--- config.mk ---
export PLATFORM = asap7
export DESIGN_NAME = spi_reg_ctrl
export DESIGN_NICKNAME = d
export VERILOG_FILES = /design/src/rtl/spi_reg_ctrl.sv
export SDC_FILE = /design/constraint.sdc
export NUM_CORES = 1
export LEC_CHECK = 0
export CELL_PAD_IN_SITES_DETAIL_PLACEMENT = 0
export CELL_PAD_IN_SITES_GLOBAL_PLACEMENT = 2
export CORE_ASPECT_RATIO = 0.8
export CORE_UTILIZATION = 26
export CORNER = TC
export CTS_CLUSTER_SIZE = 14
export DETAILED_ROUTE_END_ITERATION = 10
export DONT_BUFFER_PORTS = 1
export PLACE_DENSITY_LB_ADDON = 0.1
export SLEW_MARGIN = 15
export SYNTH_ARGS = -nofsm -noshare
export SYNTH_HDL_FRONTEND = slang
export SYNTH_SLANG_ARGS = --single-unit
--- constraint.sdc ---
# times in ps, capacitances in fF
create_clock -name clk_i -period 530 [get_ports clk_i]
set_input_delay 53 -clock clk_i [delete_from_list [all_inputs] [get_ports clk_i]]
set_output_delay 53 -clock clk_i [all_outputs]
set_load 2 [all_outputs]
--- src/rtl/spi_reg_ctrl.sv ---
// rtl/spi_reg_ctrl.sv - register read/write sequencer feeding a full-duplex AXIS SPI master
// Frames {rw, addr} plus REG_BYTES data bytes, one byte in flight, and collects the MISO bytes.
module spi_reg_ctrl #(
    parameter int DATA_WIDTH = 8,
    parameter int REG_BYTES  = 2,
    parameter int SLAVE_NUM  = 1,
    localparam int SW        = (SLAVE_NUM > 1) ? $clog2(SLAVE_NUM) : 1,
    localparam int RW        = REG_BYTES * DATA_WIDTH
) (
    input  logic                  clk_i,
    input  logic                  arstn_i,
    input  logic                  req_valid_i,
    output logic                  req_ready_o,
    input  logic                  req_rw_i,
    input  logic [DATA_WIDTH-2:0] req_addr_i,
    input  logic [RW-1:0]         req_wdata_i,
    input  logic [SW-1:0]         req_slave_i,
    output logic                  rsp_valid_o,
    input  logic                  rsp_ready_i,
    output logic [RW-1:0]         rsp_rdata_o,
    output logic                  rsp_err_o,
    output logic [SW-1:0]         addr_o,
    output logic [DATA_WIDTH-1:0] m_axis_tdata_o,
    output logic                  m_axis_tvalid_o,
    input  logic                  m_axis_tready_i,
    input  logic [DATA_WIDTH-1:0] s_axis_tdata_i,
    input  logic                  s_axis_tvalid_i,
    output logic                  s_axis_tready_o
);
    typedef enum logic [1:0] {IDLE, SEND, RECV, DONE} state_t;

    localparam logic [2:0] LAST = 3'(REG_BYTES);

    state_t                state_q, state_d;
    logic                  req_ready_q, req_ready_d;
    logic                  rw_q, rw_d;
    logic [RW-1:0]         wdata_q, wdata_d;
    logic [RW-1:0]         rdata_q, rdata_d;
    logic                  rsp_valid_q, rsp_valid_d;
    logic                  err_q, err_d;
    logic [SW-1:0]         addr_q, addr_d;
    logic                  tvalid_q, tvalid_d;
    logic [DATA_WIDTH-1:0] tdata_q, tdata_d;
    logic [2:0]            cnt_q, cnt_d;

    always_comb begin
        state_d     = state_q;
        req_ready_d = req_ready_q;
        rw_d        = rw_q;
        wdata_d     = wdata_q;
        rdata_d     = rdata_q;
        rsp_valid_d = rsp_valid_q;
        err_d       = err_q;
        addr_d      = addr_q;
        tvalid_d    = tvalid_q;
        tdata_d     = tdata_q;
        cnt_d       = cnt_q;
        unique case (state_q)
            IDLE: begin
                if (req_valid_i) begin
                    rw_d        = req_rw_i;
                    addr_d      = req_slave_i;
                    wdata_d     = req_wdata_i;
                    rdata_d     = '0;
                    err_d       = 1'b0;
                    tdata_d     = {req_rw_i, req_addr_i};
                    tvalid_d    = 1'b1;
                    cnt_d       = 3'd0;
                    req_ready_d = 1'b0;
                    state_d     = SEND;
                end
            end
            SEND: begin
                // MISO data can only be legitimate once our byte has been handed over
                if (s_axis_tvalid_i) begin
                    err_d = 1'b1;
                end
                if (m_axis_tready_i) begin
                    tvalid_d = 1'b0;
                    state_d  = RECV;
                end
            end
            RECV: begin
                if (s_axis_tvalid_i) begin
                    if (cnt_q != 3'd0) begin
                        rdata_d = (rdata_q << DATA_WIDTH) | RW'(s_axis_tdata_i);
                    end
                    if (cnt_q == LAST) begin
                        rsp_valid_d = 1'b1;
                        state_d     = DONE;
                    end else begin
                        cnt_d    = cnt_q + 3'd1;
                        // wdata_q is consumed MSB-first by shifting it left after each byte
                        tdata_d  = rw_q ? '0 : wdata_q[RW-1 -: DATA_WIDTH];
                        wdata_d  = wdata_q << DATA_WIDTH;
                        tvalid_d = 1'b1;
                        state_d  = SEND;
                    end
                end
            end
            DONE: begin
                if (s_axis_tvalid_i) begin
                    err_d = 1'b1;
                end
                if (rsp_ready_i) begin
                    rsp_valid_d = 1'b0;
                    req_ready_d = 1'b1;
                    state_d     = IDLE;
                end
            end
            default: state_d = IDLE;
        endcase
    end

    always_ff @(posedge clk_i or negedge arstn_i) begin
        if (!arstn_i) begin
            state_q     <= IDLE;
            req_ready_q <= 1'b1;
            rw_q        <= 1'b0;
            wdata_q     <= '0;
            rdata_q     <= '0;
            rsp_valid_q <= 1'b0;
            err_q       <= 1'b0;
            addr_q      <= '0;
            tvalid_q    <= 1'b0;
            tdata_q     <= '0;
            cnt_q       <= 3'd0;
        end else begin
            state_q     <= state_d;
            req_ready_q <= req_ready_d;
            rw_q        <= rw_d;
            wdata_q     <= wdata_d;
            rdata_q     <= rdata_d;
            rsp_valid_q <= rsp_valid_d;
            err_q       <= err_d;
            addr_q      <= addr_d;
            tvalid_q    <= tvalid_d;
            tdata_q     <= tdata_d;
            cnt_q       <= cnt_d;
        end
    end

    assign req_ready_o     = req_ready_q;
    assign rsp_valid_o     = rsp_valid_q;
    assign rsp_rdata_o     = rdata_q;
    assign rsp_err_o       = err_q;
    assign addr_o          = addr_q;
    assign m_axis_tdata_o  = tdata_q;
    assign m_axis_tvalid_o = tvalid_q;
    assign s_axis_tready_o = 1'b1;
endmodule
==> results of run 1 <==
routing by layer:
layer  vias up  track usage (%)  wire [um]
M1        1036                -          -
M2        1655            14.59        446
M3         136            9.656        437
M4          46            2.449         83
M5           0            2.252         41
M6           0                0          0
M7           -                0          0
report_power, final:
| part | internal [mW] | total [mW] | leakage (nW) | switching (mW) |
|---|---|---|---|---|
| sequential | 0.184 | 0.233 | 8.64 | 0.0483 |
| clock | 0.0314 | 0.0685 | 1.14 | 0.0371 |
| combinational | 0.0998 | 0.286 | 16.1 | 0.186 |
state kept, by name, indices dropped and copies added (netlist names):
name,count
state_q,2
m_axis_tdata_o,8
rsp_valid_o,1
wdata_q,16
cnt_q,3
rsp_err_o,1
addr_o,1
m_axis_tvalid_o,1
rw_q,1
req_ready_o,1
rsp_rdata_o,16
worst register-to-register path: stages (launching register included):
cell	delay [ps]
DFFASRHQNx1	112
INVx1	73
AOI21x1	83
NOR3x2	83
OAI21x1	30
stage by stage:
stage                     power [mW]  util [%]
after global routing          0.6160     29.15
after global placement        0.5212     28.00
after floorplan               0.5153         -
after detailed placement      0.5226     28.00
after CTS                     0.5929     28.76
final                         0.5875     29.15
placed cells by master (no fill, tap or decap):
| cell type | count |
|---|---|
| INVx1 | 52 |
| TIEHIx1 | 52 |
| DFFASRHQNx1 | 51 |
| OAI21x1 | 33 |
| AND5x1 | 25 |
| OR5x1 | 17 |
| AOI21x1 | 17 |
| AO21x1 | 14 |
| OR3x1 | 10 |
| OR4x1 | 9 |
| BUFx4 | 5 |
| BUFx2 | 5 |
| AO21x2 | 4 |
| OA21x2 | 4 |
| BUFx3 | 4 |
| AND3x1 | 3 |
| OA211x2 | 3 |
| NOR2x1 | 2 |
| BUFx10 | 2 |
| INVx5 | 1 |
| AND2x2 | 1 |
| NAND3x2 | 1 |
| OAI22x1 | 1 |
| AND4x1 | 1 |
| NAND2x1 | 1 |
| AND4x2 | 1 |
| NOR3x2 | 1 |
| AOI22x1 | 1 |
| BUFx8 | 1 |
| BUFx16f | 1 |
cell usage after synthesis (3+ instances only):
library cell	count
AO21x2	4
OR5x1	17
OA211x2	3
BUFx3	3
AND3x1	3
AO21x1	14
AND5x1	25
OR3x1	10
INVx1	52
DFFASRHQNx1	51
OR4x1	9
OA21x2	4
OAI21x1	33
AOI21x1	17
BUFx2	20
logic make-up (layout without fill, tap and decap cells):
family                 count (synthesis)  count (layout)
DFF                                   51              51
AOI/OAI and AO/OA                     77              77
other                                  1              52
buffers and inverters                 81              71
and+or+nand+nor                       72              72
final cells by class:
cell class / count / area (um^2) / area share, %
clock buffers: 7 / 0.8894 / 1.971
inverters: 53 / 2.377 / 5.267
well taps: 82 / 2.391 / 5.299
flip-flops and latches: 51 / 19.33 / 42.84
tie cells: 52 / 2.274 / 5.040
repair buffers: 11 / 1.239 / 2.746
multi-input cells: 149 / 16.62 / 36.83
repair_timing:
item / 4_1_cts / 5_1_grt
endpoints found under the hold margin: 54 / 16
hold buffers: 4 / 1
setup buffers: 0 / 0
path summary, 6_finish.rpt:
kind | from | endpoint | slack, ps
min in group asynchronous | arstn_i | cnt_q[2] | 12
max in group asynchronous | arstn_i | m_axis_tdata_o[5] | 415
worst min register to register | rsp_rdata_o[11] | rsp_rdata_o[11] | 56
worst max-delay path | state_q[1] | rsp_rdata_o[1] | 131
worst min-delay path | s_axis_tdata_i[6] | rsp_rdata_o[6] | 5
worst max register to register | state_q[1] | rsp_rdata_o[1] | 131
==> flow_summary.yaml, run 1 <==
placed_design:
  placed_area_um2: 43.35
  portBuffers: 0
  gp_congestion: 0.5161
  post-place-ws_ps: 135.8
  dp.cells: 391
  hpwl_um: 646.5
logic_synthesis:
  synthArstFlopShare_pct: 100.0
  synth_top_area_share_pct: 47.12
  synthAdderAreaFrac_pct: 0
  yosys_warnings: 1
  synth_comb_area_leader: "compound AO/OA/AOI/OAI gates"
  synth_compound_area_share_pct: 20.75
  synth-xor-area-share_pct: 0
  yosys-top-cells-area: "DFFASRHQNx1 (47%), OAI21x1 (9.4%), AND5x1 (7.1%)"
  synth.distinct_cells: 29
  yosys.area.top_type: "DFFASRHQNx1"
  synthSimpleGateAreaFrac_pct: 19.76
  avgSynthCellArea_um2: 0.1455
  ys_seq_area_share_pct: 47.12
  syn_inst: 282
  syn_area_um2: 41.03
  ys_ff_latch: 51
  synth_ff_type: "DFFASRHQNx1"
layout:
  fin_nets: 362
  drive_above_1_share_pct: 10.53
  area_growth_pct: 9.986
  diodes: 0
  instances_no_fill: 405
  design_area_um2: 45.13
  nFillCells: 754
drt:
  drc: 0
  drt_pass1_iterations: 4
  first_iter_violations: 88
  wirelength_mm: 1.008
  wl_per_cell_um: 2.489
  viasPerCell: 7.094
  vias: 2873
  ant_nets: 0
setup_path:
  reg2reg_depth: 4
  cp_max_fo: 19
  slowest_stage: "DFFASRHQNx1"
  crit_cells: 4
  cp-start-kind: "flip-flop"
  cp.buffers_inverters: 1
  crit_chain: "INVx1, AOI21x1, NOR3x2, OAI21x1"
  critPathKind: "flip-flop to flip-flop"
  cp.arrival_ps: 440
  required_ps: 571
  crit_path_end_kind: "flip-flop"
  crit_path_max_incr_delay_ps: 112
  cp_top_family: "flip-flops"
floorplanning:
  coreArea_um2: 154.8
  die_y_um: 13.24
  placementRows: 41
  die_w_um: 16.04
  dieArea_um2: 212.3
  io_pins: 69
  initial_core_util_pct: 26.50
cts:
  clock_path_buffers: 2
  clk_pin_slew_worst_paths_ps: 28
  ctsResizeCount: 0
  insertion_delay_ps: 59
  htreeDepth: 2
  clock-root-buffer: "BUFx4"
  cts_tree: "built"
  clock_sinks: 51
  numCtsBuffers: 5
power_and_ir_drop:
  peakVddDrop_mv: 3.015
  power.leakage_nw: 25.86
  pwr_density_cell_nw_per_um2: 13020
sta:
  worst_pin_slew_ps: 143.6
  rsz0062_at_grt: "no"
  skew_ps: 3.000
  fin_crit_ps: 398.8
  fin_ws_ps: 131.2
  slew_headroom_pct: 55.13
  post-route-period-util_pct: 75.24
  hold_violations: 0
  final.setup.tns_ps: 0
  fin_hold_ws_ps: 5.353
  clock.fmax_ghz: 2.508
  slew_violations: 0
  finalSetupViolations: 0
min_path:
  hold_class: "input port to flip-flop"
  holdPathStages: 3
global_route:
  grt_pass1_vias: 2662
  grt_max_degree: 56
  grt.total_usage_pct: 5.820
  overflow: 0
  grt_pass1_wl_mm: 1.538
run_status:
  status: "completed"
flow_run:
  drv_cap: 0
(Power assumes the default switching activity.)
==> run 2: changes to the inputs <==
==> constraint.sdc (replaced) <==
# times in ps, capacitances in fF
create_clock -name clk_i -period 400 [get_ports clk_i]
set_input_delay 40 -clock clk_i [delete_from_list [all_inputs] [get_ports clk_i]]
set_output_delay 40 -clock clk_i [all_outputs]
set_load 2 [all_outputs]
==> run 2 against run 1 <==
Compared with the run above:
- largest power group unchanged
- final area increased by 3.5%
- setup slack worse by 67 ps
- hold slack lost 2.1 ps
- total power rose by 34%
- sequential share of layout area is 1.4 points lower
- critical endpoint is now rsp_rdata_o[8]
- via count is 2.2% higher
==> flow_summary.yaml, run 2 (synthesis results as in run 1) <==
run_status:
  status: "completed"
drt:
  vias: 2935
  first_iter_violations: 46
  drc: 0
  wl_m4_um: 75
  wl_m2_um: 444
  wl_m3_um: 435
  ant_nets: 0
  viasPerCell: 6.857
  drt_pass1_iterations: 2
  wirelength_mm: 1.004
  wl_per_cell_um: 2.346
floorplanning:
  dieArea_um2: 212.3
  die_w_um: 16.04
  placementRows: 41
  die_y_um: 13.24
  io_pins: 69
  coreArea_um2: 154.8
  initial_core_util_pct: 26.50
sta:
  fin_crit_ps: 335.3
  slew_violations: 0
  rsz0062_at_grt: "no"
  post-route-period-util_pct: 83.84
  worst_pin_slew_ps: 143.2
  slew_headroom_pct: 55.23
  skew_ps: 3.448
  clock.fmax_ghz: 2.982
  finalSetupViolations: 0
  hold_violations: 0
  final.setup.tns_ps: 0
setup_path:
  cp_top_family: "simple AND/OR/NAND/NOR gates"
  cp_max_fo: 20
  r2r_start: "state_q[1]"
  cp.arrival_ps: 376
  required_ps: 440
  slowest_stage: "NOR3x2"
  crit_chain: "BUFx3, AND2x2, AOI21x1, NOR3x2, OAI21x1"
  critPathKind: "flip-flop to flip-flop"
  r2r_slack_ps: 65
  crit_path_end_kind: "flip-flop"
  regToRegEndpoint: "rsp_rdata_o[8]"
  reg2reg_depth: 5
  cp.buffers_inverters: 1
  crit_path_max_incr_delay_ps: 77
  cp-start-kind: "flip-flop"
layout:
  drive_above_1_share_pct: 16.47
  nFillCells: 774
  fin_nets: 384
  mostFrequentLayoutCells: "INVx1 (52), TIEHIx1 (52), DFFASRHQNx1 (51)"
  diodes: 0
  design_area_um2: 46.69
  area_growth_pct: 13.79
  regArea_um2: 19.33
  multiInputGateArea_um2: 16.62
  utilization_pct: 30.15
cts:
  hold_buffers: 24
  clk_pin_slew_worst_paths_ps: 28
  clock-root-buffer: "BUFx4"
  htreeDepth: 2
  post-cts-setup-buffer-count: 0
  numCtsBuffers: 5
  insertion_delay_ps: 60
  ctsResizeCount: 0
  clock_sinks: 51
  clock_path_buffers: 2
  cts_tree: "built"
power_and_ir_drop:
  switchingPower_mw: 0.3614
  clock_power_share_pct: 11.5
  power.leakage_nw: 27.24
  sequentialPowerShare_pct: 38.2
  swShare_pct: 45.78
  p_int_mw: 0.4280
  comb_power_share_pct: 50.3
  peakVddDrop_mv: 2.665
  pwr_density_cell_nw_per_um2: 16910
flow_run:
  drv_cap: 0
global_route:
  grt_pass1_wl_mm: 1.565
  grt.total_usage_pct: 5.901
  overflow: 0
  grt_pass1_vias: 2738
  grt_max_degree: 52
min_path:
  min-delay-start: "req_wdata_i[7]"
  holdPathStages: 2
  hold_end: "wdata_q[7]"
  hold_class: "input port to flip-flop"
placed_design:
  gp_congestion: 0.5265
  hpwl_um: 653.8
  portBuffers: 0
  placed_area_um2: 43.52
-- run 2: power by group through the flow --
| stage | logic [mW] | registers (mW) | clock network [mW] |
|---|---|---|---|
| final | 0.397 | 0.302 | 0.0906 |
| after CTS | 0.402 | 0.303 | 0.0944 |
| after floorplan | 0.384 | 0.299 | 0 |
| after detailed placement | 0.388 | 0.308 | 0 |
| after global placement | 0.387 | 0.308 | 0 |
| after global routing | 0.424 | 0.308 | 0.0988 |
-- run 2: final cells by class --
class                   count  share of cell area [%]
tie cells                  52                   4.872
repair buffers             33                   5.903
flip-flops and latches     51                   41.41
clock buffers               8                   1.999
multi-input cells         149                   35.60
inverters                  53                   5.091
well taps                  82                   5.122
-- run 2: worst max path at each step --
stage | from | depth (start not counted) | to
floorplan | state_q[1] | 5 | rsp_rdata_o[6]
global placement | state_q[1] | 5 | rsp_rdata_o[11]
detailed placement | state_q[1] | 5 | rsp_rdata_o[1]
CTS | state_q[1] | 5 | rsp_rdata_o[1]
global route | state_q[1] | 5 | rsp_rdata_o[11]
finish | state_q[1] | 5 | rsp_rdata_o[8]
-- run 2: metrics by stage --
step                      cells  setup WS (ps)  hold WS, ps  power, mW
after floorplan             333          140.2        13.33     0.6828
after global placement      393          72.21        19.82     0.6956
after detailed placement    393          69.42        19.80     0.6967
after CTS                   425          67.42       0.2924     0.7992
after global routing        428          47.86      0.02352     0.8305
final                       428          64.66        3.245     0.7894
-- run 2: per-layer routing --
metal	share of wire, %	up-vias	track usage (%)
M3	43	146	9.841
M2	44	1662	14.84
M4	7.5	46	2.156
M1	-	1081	-
M7	0	-	0
M5	4.8	0	2.502
M6	0	0	0
==> run 3: changes to the inputs <==
--- a/config.mk
+++ b/config.mk
@@ -5,6 +5,7 @@
 export SDC_FILE = /design/constraint.sdc
 export NUM_CORES = 1
 export LEC_CHECK = 0
+export ABC_AREA = 1
 export CELL_PAD_IN_SITES_DETAIL_PLACEMENT = 0
 export CELL_PAD_IN_SITES_GLOBAL_PLACEMENT = 2
 export CORE_ASPECT_RATIO = 0.8
==> constraint.sdc (replaced) <==
# times in ps, capacitances in fF
create_clock -name clk_i -period 280 [get_ports clk_i]
set_input_delay 28 -clock clk_i [delete_from_list [all_inputs] [get_ports clk_i]]
set_output_delay 28 -clock clk_i [all_outputs]
set_load 2 [all_outputs]
==> run 3 against run 2 <==
Compared with the run above:
- core utilization increased by 1.2 points
- total power increased by 45%
- setup slack got worse by 49 ps
- clock skew increased by 1.0 ps
- non-clock buffer count increased by 35
- wire length increased by 6.5%
- hold slack got worse by 1.3 ps
- highest routed layer unchanged
==> flow_summary.yaml, run 3 <==
logic_synthesis:
  ys_ff_latch: 51
  yosys.area.top_type: "DFFASRHQNx1"
  synthArstFlopShare_pct: 100.0
  avgSynthCellArea_um2: 0.1355
  synth_ff_type: "DFFASRHQNx1"
  yosys-top-cells-area: "DFFASRHQNx1 (40%), NAND2x1 (20%), NAND3x1 (15%)"
  yosys_warnings: 1
  syn_inst: 360
  synth.distinct_cells: 22
  synth_top_area_share_pct: 39.63
  yosysMostFrequentCell: "NAND2x1"
  ys_seq_area_share_pct: 39.63
  syn_area_um2: 48.79
  synthTopCellsByCount: "NAND2x1 (111), DFFASRHQNx1 (51), INVx1 (47)"
placed_design:
  post-place-ws_ps: 21.46
  dp.cells: 494
  gp_congestion: 0.5184
  hpwl_um: 729.4
  portBuffers: 0
  placed_area_um2: 53.64
layout:
  fin_nets: 500
  utilization_pct: 31.39
  design_area_um2: 58.28
  nFillCells: 933
  diodes: 0
  drive_above_1_share_pct: 19.91
  final_common_cell: "NAND2x1"
  instances_no_fill: 552
  area_growth_pct: 19.46
  mostFrequentLayoutCells: "NAND2x1 (111), TIEHIx1 (52), DFFASRHQNx1 (51)"
cts:
  cts_tree: "built"
  post-cts-setup-buffer-count: 0
  htreeDepth: 2
  clk_pin_slew_worst_paths_ps: 31
  numCtsBuffers: 5
  insertion_delay_ps: 62
  hold_buffers: 50
  clock_path_buffers: 2
  clock-root-buffer: "BUFx4"
  clock_sinks: 51
setup_path:
  cp_max_fo: 19
  r2r_slack_ps: 16
  required_ps: 327
  regToRegEndpoint: "m_axis_tdata_o[2]"
  cp.arrival_ps: 311
  crit_start: "state_q[0]"
  r2r_start: "state_q[0]"
  critPathKind: "flip-flop to flip-flop"
  crit_path_end: "m_axis_tdata_o[2]"
  cp-start-kind: "flip-flop"
  reg2reg_depth: 8
  crit_path_end_kind: "flip-flop"
power_and_ir_drop:
  power.leakage_nw: 36.56
  swShare_pct: 48.77
  power_mw: 1.144
  pwr_density_cell_nw_per_um2: 19630
  sequentialPowerShare_pct: 32.0
  switchingPower_mw: 0.5579
  p_int_mw: 0.5860
  peakVddDrop_mv: 3.781
  clock_power_share_pct: 11.5
  comb_power_share_pct: 56.5
sta:
  hold_violations: 0
  fin_hold_ws_ps: 1.967
  slew_violations: 0
  skew_ps: 4.450
  fin_ws_ps: 16.15
  fin_crit_ps: 263.8
  final.setup.tns_ps: 0
  slew_headroom_pct: 24.30
  clock.fmax_ghz: 3.790
  post-route-period-util_pct: 94.23
  worst_pin_slew_ps: 242.2
  rsz0062_at_grt: "no"
  finalSetupViolations: 0
global_route:
  overflow: 0
  grt_pass1_wl_mm: 1.675
  grt_max_degree: 51
  grt.total_usage_pct: 5.455
  grt_pass1_vias: 3132
floorplanning:
  coreArea_um2: 185.7
  placementRows: 45
  die_y_um: 14.25
  initial_core_util_pct: 26.27
  dieArea_um2: 246.7
  die_w_um: 17.31
  io_pins: 69
drt:
  first_iter_violations: 61
  wirelength_mm: 1.069
  ant_nets: 0
  viasPerCell: 5.779
  drc: 0
  vias: 3190
  drt_pass1_iterations: 2
  wl_per_cell_um: 1.937
min_path:
  hold_class: "input port to flip-flop"
run_status:
  status: "completed"
flow_run:
  drv_cap: 0
-- run 3: changes by cell type in the layout (fill, tap and decap cells not counted), moves of 10 or more --
| cell | change |
|---|---|
| NAND2x1 | +110 |
| NAND3x1 | +46 |
| AND5x1 | -25 |
| BUFx2 | +23 |
| OR5x1 | -17 |
| AOI21x1 | -14 |
| OAI21x1 | -11 |
| BUFx6f | +10 |
-- run 3: power by group through the flow --
stage / combinational, mW / clock (mW) / sequential, mW
after CTS: 0.660 / 0.137 / 0.367
after detailed placement: 0.626 / 0 / 0.374
after floorplan: 0.564 / 0 / 0.358
final: 0.647 / 0.132 / 0.366
after global placement: 0.626 / 0 / 0.374
after global routing: 0.689 / 0.142 / 0.371
-- run 3: kinds of logic after synthesis --
kind of cell	Yosys count	share of synthesized area, %
and+or+nand+nor	193	42.26
other	1	0.08966
AOI/OAI and AO/OA	41	9.085
buffers and inverters	74	8.936
DFF	51	39.63
-- run 3: area by class of cell --
type / count / area [um^2] / area share [%]
Inverter: 49 / 2.202 / 3.778
Tap cell: 90 / 2.624 / 4.503
Multi-Input combinational cell: 234 / 25.05 / 42.98
Sequential cell: 51 / 19.33 / 33.17
Tie cell: 52 / 2.274 / 3.903
Clock inverter: 2 / 0.1750 / 0.3002
Clock buffer: 6 / 0.7144 / 1.226
Timing Repair Buffer: 68 / 5.905 / 10.13
-- run 3: how the worst min path moves through the flow --
stage               slack (ps)          start           endpoint  depth (start not counted)
global route               0.7  req_addr_i[4]  m_axis_tdata_o[4]                          5
finish                       2    rsp_ready_i        rsp_valid_o                          3
detailed placement           9        arstn_i         wdata_q[1]                          0
floorplan                    1        arstn_i        req_ready_o                          0
global placement             8        arstn_i    rsp_rdata_o[14]                          0
CTS                        0.1  req_addr_i[1]  m_axis_tdata_o[1]                          5
-- run 3: worst max-delay path, cell delays in order, from the launching register on --
cell,delay [ps]
DFFASRHQNx1,70
BUFx6f,30
NAND2x2,19
BUFx3,44
NAND2x1,16
BUFx2,24
OAI21x1,9
NAND3x1,14
NAND2x1,14
-- run 3: layer usage --
layer | vias up | routed length, um | global-route usage, %
M7 | - | 0 | 0
M1 | 1255 | - | -
M2 | 1766 | 457 | 12.52
M4 | 49 | 56 | 1.751
M5 | 0 | 54 | 2.188
M6 | 0 | 0 | 0
M3 | 120 | 501 | 10.28
